===== src/rtl/fpsum_pkg.sv =====
// Shared definitions for the FP11 lane datapath (vec_pack16 feeder and sum16).
package fpsum_pkg;
  localparam int ELEM_W = 11;
  localparam int N_ELEM = 16;
  localparam int VEC_W  = ELEM_W * N_ELEM;
  localparam int CNT_W  = $clog2(N_ELEM);
  localparam int NV_W   = $clog2(N_ELEM) + 1;

  typedef logic [ELEM_W-1:0]             elem_t;
  typedef logic [VEC_W-1:0]              vec_t;
  typedef logic [N_ELEM-1:0][ELEM_W-1:0] lanes_t;

  // FP11 +0: padding lanes contribute nothing to a sum
  localparam elem_t ELEM_ZERO = '0;

  typedef enum logic {ST_EMPTY, ST_FILLING} fill_st_t;
endpackage


===== src/rtl/vec_pack16_if.sv =====
// Element stream in, assembled A/B vector strobe out.
interface vec_pack16_if;
  import fpsum_pkg::*;

  logic            pushin;
  elem_t           a_in;
  elem_t           b_in;
  logic            last_in;
  logic            pushout;
  vec_t            A;
  vec_t            B;
  logic [NV_W-1:0] nvalid;

  modport master (output pushin, a_in, b_in, last_in,
                  input  pushout, A, B, nvalid);
  modport slave  (input  pushin, a_in, b_in, last_in,
                  output pushout, A, B, nvalid);
endinterface


===== src/rtl/vec_pack16.sv =====
// Packs a serial (a,b) element stream into 16-lane A/B vectors, zero-padding
// short vectors on last_in; the next vector fills with no dead cycle.
module vec_pack16
  import fpsum_pkg::*;
(
  input  logic         clk,
  input  logic         reset,
  vec_pack16_if.slave  io
);

  logic [CNT_W-1:0] cnt, cnt_nxt;
  lanes_t           asm_a, asm_b, wr_a, wr_b;
  logic [N_ELEM-1:0] lane_en;
  fill_st_t         st;
  logic             done;
  logic [NV_W-1:0]  nv_nxt;

  logic             pushout_q;
  lanes_t           a_q, b_q;
  logic [NV_W-1:0]  nvalid_q;

  // wr_* is the assembly with the current element merged in, so a completing
  // push hands the output registers its own element in the same edge
  for (genvar i = 0; i < N_ELEM; i++) begin : g_lane
    assign lane_en[i] = io.pushin && (cnt == CNT_W'(i));
    assign wr_a[i]    = lane_en[i] ? io.a_in : asm_a[i];
    assign wr_b[i]    = lane_en[i] ? io.b_in : asm_b[i];
  end

  always_comb begin
    st      = (cnt == '0) ? ST_EMPTY : ST_FILLING;
    done    = 1'b0;
    cnt_nxt = cnt;
    nv_nxt  = NV_W'(cnt) + NV_W'(1);
    if (io.pushin) begin
      if (io.last_in || cnt == CNT_W'(N_ELEM - 1)) done = 1'b1;
      else                                         cnt_nxt = cnt + CNT_W'(1);
    end else if (io.last_in && st == ST_FILLING) begin
      done   = 1'b1;
      nv_nxt = NV_W'(cnt);
    end
    if (done) cnt_nxt = '0;
  end

  // Unwritten lanes are already zero because the assembly clears on completion
  always_ff @(posedge clk) begin
    if (!reset) begin
      cnt       <= '0;
      asm_a     <= '0;
      asm_b     <= '0;
      pushout_q <= 1'b0;
      a_q       <= '0;
      b_q       <= '0;
      nvalid_q  <= '0;
    end else begin
      cnt       <= cnt_nxt;
      pushout_q <= done;
      if (done) begin
        a_q      <= wr_a;
        b_q      <= wr_b;
        nvalid_q <= nv_nxt;
        asm_a    <= '0;
        asm_b    <= '0;
      end else begin
        asm_a    <= wr_a;
        asm_b    <= wr_b;
      end
    end
  end

  assign io.pushout = pushout_q;
  assign io.A       = a_q;
  assign io.B       = b_q;
  assign io.nvalid  = nvalid_q;

endmodule


===== src/flat_wrapper.sv =====
// flat-port wrapper written by rule: the top's interface ports become plain ports
module vec_pack16_flat import fpsum_pkg::*;
  (clk, reset, io_pushin, io_a_in, io_b_in, io_last_in, io_pushout, io_A, io_B, io_nvalid);
  vec_pack16_if io_i ();
  input  logic clk;
  input  logic reset;
  input wire logic [$bits(io_i.pushin)-1:0] io_pushin;
  input wire logic [$bits(io_i.a_in)-1:0] io_a_in;
  input wire logic [$bits(io_i.b_in)-1:0] io_b_in;
  input wire logic [$bits(io_i.last_in)-1:0] io_last_in;
  output wire logic [$bits(io_i.pushout)-1:0] io_pushout;
  output wire logic [$bits(io_i.A)-1:0] io_A;
  output wire logic [$bits(io_i.B)-1:0] io_B;
  output wire logic [$bits(io_i.nvalid)-1:0] io_nvalid;
  assign io_i.pushin = io_pushin;
  assign io_i.a_in = io_a_in;
  assign io_i.b_in = io_b_in;
  assign io_i.last_in = io_last_in;
  assign io_pushout = io_i.pushout;
  assign io_A = io_i.A;
  assign io_B = io_i.B;
  assign io_nvalid = io_i.nvalid;
  vec_pack16 u_core (.clk(clk), .reset(reset), .io(io_i));
endmodule

===== config.mk =====
export PLATFORM = ihp-sg13g2
export DESIGN_NAME = vec_pack16_flat
export DESIGN_NICKNAME = d
export VERILOG_FILES = /design/src/rtl/fpsum_pkg.sv /design/src/rtl/vec_pack16_if.sv /design/src/rtl/vec_pack16.sv /design/src/flat_wrapper.sv
export SDC_FILE = /design/constraint.sdc
export NUM_CORES = 1
export LEC_CHECK = 0
export BUFFER_PORTS_ARGS = -buffer_cell sg13g2_buf_2
export CORE_ASPECT_RATIO = 0.9
export CORE_MARGIN = 30
export CORE_UTILIZATION = 45
export DETAILED_ROUTE_END_ITERATION = 12
export GPL_TIMING_DRIVEN = 1
export PLACE_DENSITY = 0.62
export SLEW_MARGIN = 20
export SYNTH_ARGS = -nofsm -noshare
export SYNTH_HDL_FRONTEND = slang
export SYNTH_SLANG_ARGS = --single-unit

===== constraint.sdc =====
create_clock -name clk -period 1.8 [get_ports clk]
set_input_delay 0.09 -clock clk [delete_from_list [all_inputs] [get_ports clk]]
set_output_delay 0.09 -clock clk [all_outputs]
set_load 0.02 [all_outputs]

Word-level counts from Yosys, hierarchy flattened
Cells that the tools add are included.

Bits of input ports: 26. Output and inout bits: 358. Flip-flop bits (word level): 714. Logic and storage cells: 145.

Bitwise gates (word level): 2. Reduce and logical (&&, ||, !) cells: 21. Muxes and demuxes: 38. Add/subtract/negate cells: 2. Eq/ne operators: 15.

Operator list (number): 2-to-1 mux 11 bit (32); == test 4 bit, second input constant (8); logical AND 1 bit (17); == test 4 x 3 -> 1 bit, second input constant (4); 2-to-1 mux 5 bit (2); == test 4 x 2 -> 1 bit, second input constant (2); adder 4 x 1 -> 5 bit, second input constant (1); adder 4 x 1 -> 4 bit, second input constant (1); == test 4 x 1 -> 1 bit, second input constant (1); zero test 4 bit (1); 2-to-1 mux 1 bit (4); inverter 1 bit (2); AND reduction 2 bit (1); OR reduction 2 bit (1); logical OR 1 bit (1).

Depth between registers and ports, before layout
Word-level depth: 6. Depth in mapped cells: 10.

Least setup slack after synthesis
Ideal clock, no wire load.

Path type: reg2reg. From: register u_core.cnt[2]. To: register u_core.a_q (netlist bit u_core.io.A[154]). Cell stages (with the launch flop): 10. Buffers on the path: 5. Setup time: 0.139 ns. Data arrival time: 1.118 ns. Path slack: 0.543 ns. Cells stage by stage: dfrbpq_1 > buf_8 > buf_16 > and3_1 > buf_8 > and2_1 > buf_4 > buf_4 > mux2_1 > a221oi_1.

Cells in the longest elaborated chain, start to end: 5. Elaborated cells on any way between the ends: 11.

RTL lines: start: declaration (line vec_pack16.sv:11) `logic [CNT_W-1:0] cnt, cnt_nxt;`; start signal: assignment (line vec_pack16.sv:56) `cnt <= cnt_nxt;`; zero test 4 bit (line vec_pack16.sv:31) `st = (cnt == '0) ? ST_EMPTY : ST_FILLING;`; 2-to-1 mux 1 bit (line vec_pack16.sv:31); logical AND 1 bit (line vec_pack16.sv:38) `end else if (io.last_in && st == ST_FILLING) begin`; 2-to-1 mux 1 bit (line vec_pack16.sv:38); 2-to-1 mux 1 bit (line vec_pack16.sv:35) `if (io.pushin) begin`; end signal: assignment (line vec_pack16.sv:59) `a_q <= wr_a;`; end: declaration (line vec_pack16.sv:19) `lanes_t a_q, b_q;`.

Several ways; a longest one is shown, not always the timed one. A chain may end at the register's enable or synchronous reset.

Final worst setup path
From: register u_core.cnt[3]. To: register u_core.a_q (netlist bit u_core.io.A[94]).

Same word-level chain as after synthesis.

==> run summary <==
Outcome: complete, but fails checks
Failing checks: max-fanout violations
Top cell type's share of synthesized area: 0.585
Clock-pin slew on the worst setup and hold paths: 0.03 ns
Slew Limit Headroom: 0.840
First-pass GRT wire length: 197,000 um
Critical Path AT: 1.87 ns
Commonest cells in the netlist: dfrbpq_1, nor2_1, a221oi_1, inv_1, nor3_1
Vias in the first global route: 25,400
DP Worst Slack: -0.00592 ns
Antenna violations before repair: 0
P_leak: 4170 nW
Worst Clk Skew: 0.00839 ns
Syn. warnings: 1
Clock power frac: 0.361
1st-pass router iterations: 7
Area of the multi-input gates: 17,500 um2
Longest Clk Path Bufs: 3
Crit Path Class: reg2reg
Finish-stage setup viols: 0
Count of different cell masters after synthesis: 33
Routed via count: 24,100
Top FF cell, synth: dfrbpq_1
Net switching power: 6.49 mW
WL final: 136,000 um
Critical Path Slowest Stage Cell: dfrbpq_1
Mapped Area: 59,800 um2
Die Wd: 444 um
Vias per cell: 5.59
Core Rows: 91
Ant diodes: 0
Cell with the most instances after synthesis: dfrbpq_1
Post-Syn Area per Cell: 20.6 um2
GP Congestion: 0.538
Bufs and invs on worst path: 3
Final Hold Fails: 0
CTS buffer count: 107
Max VDD drop: 18,600 uV
# Taps: 0
Total clock sinks: 714
CTS H-tree lvls: 4
Logic gate share of total power: 0.059
Die area: 180,000 um2
Synth Register Bits: 714
Ports: 384
Slew Limit Fails: 0
Remaining Overflow, GRT: 0
Crit path cell chain: buf_1 -> nor2b_2 -> nand3_1 -> buf_1 -> buf_2 -> mux2_1 -> a221oi_1
Max_cap viols: 0
Sequential cell area: 35,000 um2
DRC violations left: 0
1st-iter DRT viols: 1,234
Routed len/inst: 31.5 um
Area grow syn2layout: 20.0%
Number of I/O port buffers: 383
Power Density: 539 nW/um2
Critical Path Start Type: register
Switching Fraction: 0.168
Final nets: 4,329
Worst-Margin Slew: 0.401 ns
Die height: 406 um
Largest net degree at the start of global routing: 17
TNS Setup: 0 ns
Skew-Pair Late Insertion Delay: 0.35 ns
Power Internal: 32.1 mW
Power share of the sequential group: 0.580
Sequential element share of the synthesized area: 0.585
RSZ-0062 raised after global routing: no
CP delay by family, top: buffers and inverters
Crit end category: register
Max-fanout violation count: 1
Root buffer cell: buf_16
FILL cells: 7,168
Final worst setup slack: 0.136 ns
Mapped Cells: 2,907
Detail Route Antenna Nets: 0
Critical path peak fanout: 8
Fin crit period: 1.66 ns
Achievable Freq: 601 MHz
CTS tree: done
Fraction of layout cells with a size suffix above 1: 0.148
FF-to-FF setup slack: 0.14 ns
CP required: 2.01 ns
DP HPWL: 106,000 um
Post-synth top area cell: dfrbpq_1
HP Class: in2reg
Final period util: 0.924
Critical path's largest stage delay: 0.24 ns
CORE AREA: 132,000 um2
Most used cell, CP: buf_1
Top cells by area in the synthesized netlist: dfrbpq_1, a221oi_1, nor2_1
Starting density of the core: 0.453
Total track usage: 0.0958
Power, Total: 38.6 mW
stage by stage:
step | util | hold WS (ns) | std cells | instance area [um2]
floorplan | - | 0.282 | 3620 | 64900
global placement | 0.504 | 0.284 | 4190 | 66500
detailed placement | 0.504 | 0.284 | 4191 | 66500
CTS | 0.543 | 0.0151 | 4306 | 71700
global route | 0.544 | 0.0462 | 4308 | 71700
finish | 0.544 | 0.0966 | 4308 | 71700
metal layers:
layer,share of wire,global-route usage,routed length [um],vias up
Metal5,0.00035,0,48,-
Metal4,0.016,0.000964,2180,4
Metal3,0.47,0.165,64400,302
Metal2,0.51,0.222,69300,11000
Metal1,-,-,-,12700
state kept, by name, indices dropped and copies added, names as in the netlist:
| register | cells |
|---|---|
| u_core.io.B | 176 |
| u_core.io.pushout | 1 |
| u_core.io.nvalid | 5 |
| u_core.cnt | 4 |
| u_core.io.A | 176 |
| u_core.asm_a | 176 |
| u_core.asm_b | 176 |
cells by family (layout without fill, tap and decap cells):
logic type                after synthesis  count (layout)  synth area share
xor gates and xnor gates                2               2          0.000486
DFF                                   714             714             0.585
AOI/OAI and AO/OA                     544             544             0.115
muxes                                 176             176            0.0534
other                                   1             714          0.000121
and+or+nand+nor                       940             940             0.123
buffers and inverters                 530            1218             0.122
placed cells by master, fill, tap and decap left out, types with 2 or more instances in the layout:
| master | instances |
|---|---|
| a21oi_2 | 5 |
| and2_1 | 5 |
| o21ai_1 | 7 |
| a221oi_1 | 354 |
| nor2_2 | 23 |
| nand4_1 | 5 |
| nor2b_2 | 2 |
| nor3_1 | 180 |
| nand2b_1 | 8 |
| buf_1 | 408 |
| or2_1 | 6 |
| nand2_1 | 5 |
| nand3b_1 | 2 |
| buf_2 | 449 |
| tiehi | 714 |
| mux2_1 | 176 |
| nor2b_1 | 3 |
| buf_16 | 114 |
| nor2_1 | 689 |
| a21oi_1 | 177 |
| buf_4 | 29 |
| inv_1 | 203 |
| nand3_1 | 7 |
| dfrbpq_1 | 714 |
| buf_8 | 14 |
path summary, 6_finish.rpt:
| kind | startpoint | end | cells past startpoint |
|---|---|---|---|
| worst max register to register | u_core.cnt[3] | u_core.io.A[94] | 7 |
| worst min-delay path | io_last_in | u_core.cnt[0] | 4 |
| worst min register to register | u_core.io.nvalid[2] | u_core.io.nvalid[2] | 2 |
| worst max-delay path | u_core.cnt[3] | u_core.io.A[94] | 7 |
final cells by class:
type | count | area share
multi-input cells | 1662 | 0.244
tie cells | 714 | 0.0723
inverters | 203 | 0.0154
repair buffers | 901 | 0.109
clock buffers | 114 | 0.0721
flip-flops and latches | 714 | 0.488
worst reg2reg max path: stages, from the launching register on:
cell	delay, ns
dfrbpq_1	0.24
buf_1	0.14
nor2b_2	0.15
nand3_1	0.21
buf_1	0.23
buf_2	0.20
mux2_1	0.19
a221oi_1	0.16
timing repair:
| action | 4_1_cts | 5_1_grt |
|---|---|---|
| hold buffers | 1 | 0 |
| gates resized for setup | 2 | 1 |
| endpoints found under the setup margin | 2 | 36 |
| endpoints found under the hold margin | 3 | 0 |
| setup buffers | 0 | 2 |
power by group through the flow:
stage	Combinational [mW]	Clock, mW	Sequential [mW]
final	2.28	13.9	22.4
after floorplan	1.42	0	22.8
after global routing	2.55	14.6	22.4
after global placement	2.27	0	22.6
after CTS	2.30	14.0	22.4
after detailed placement	2.29	0	22.6
Note: power is estimated with default switching activity, not from simulation.
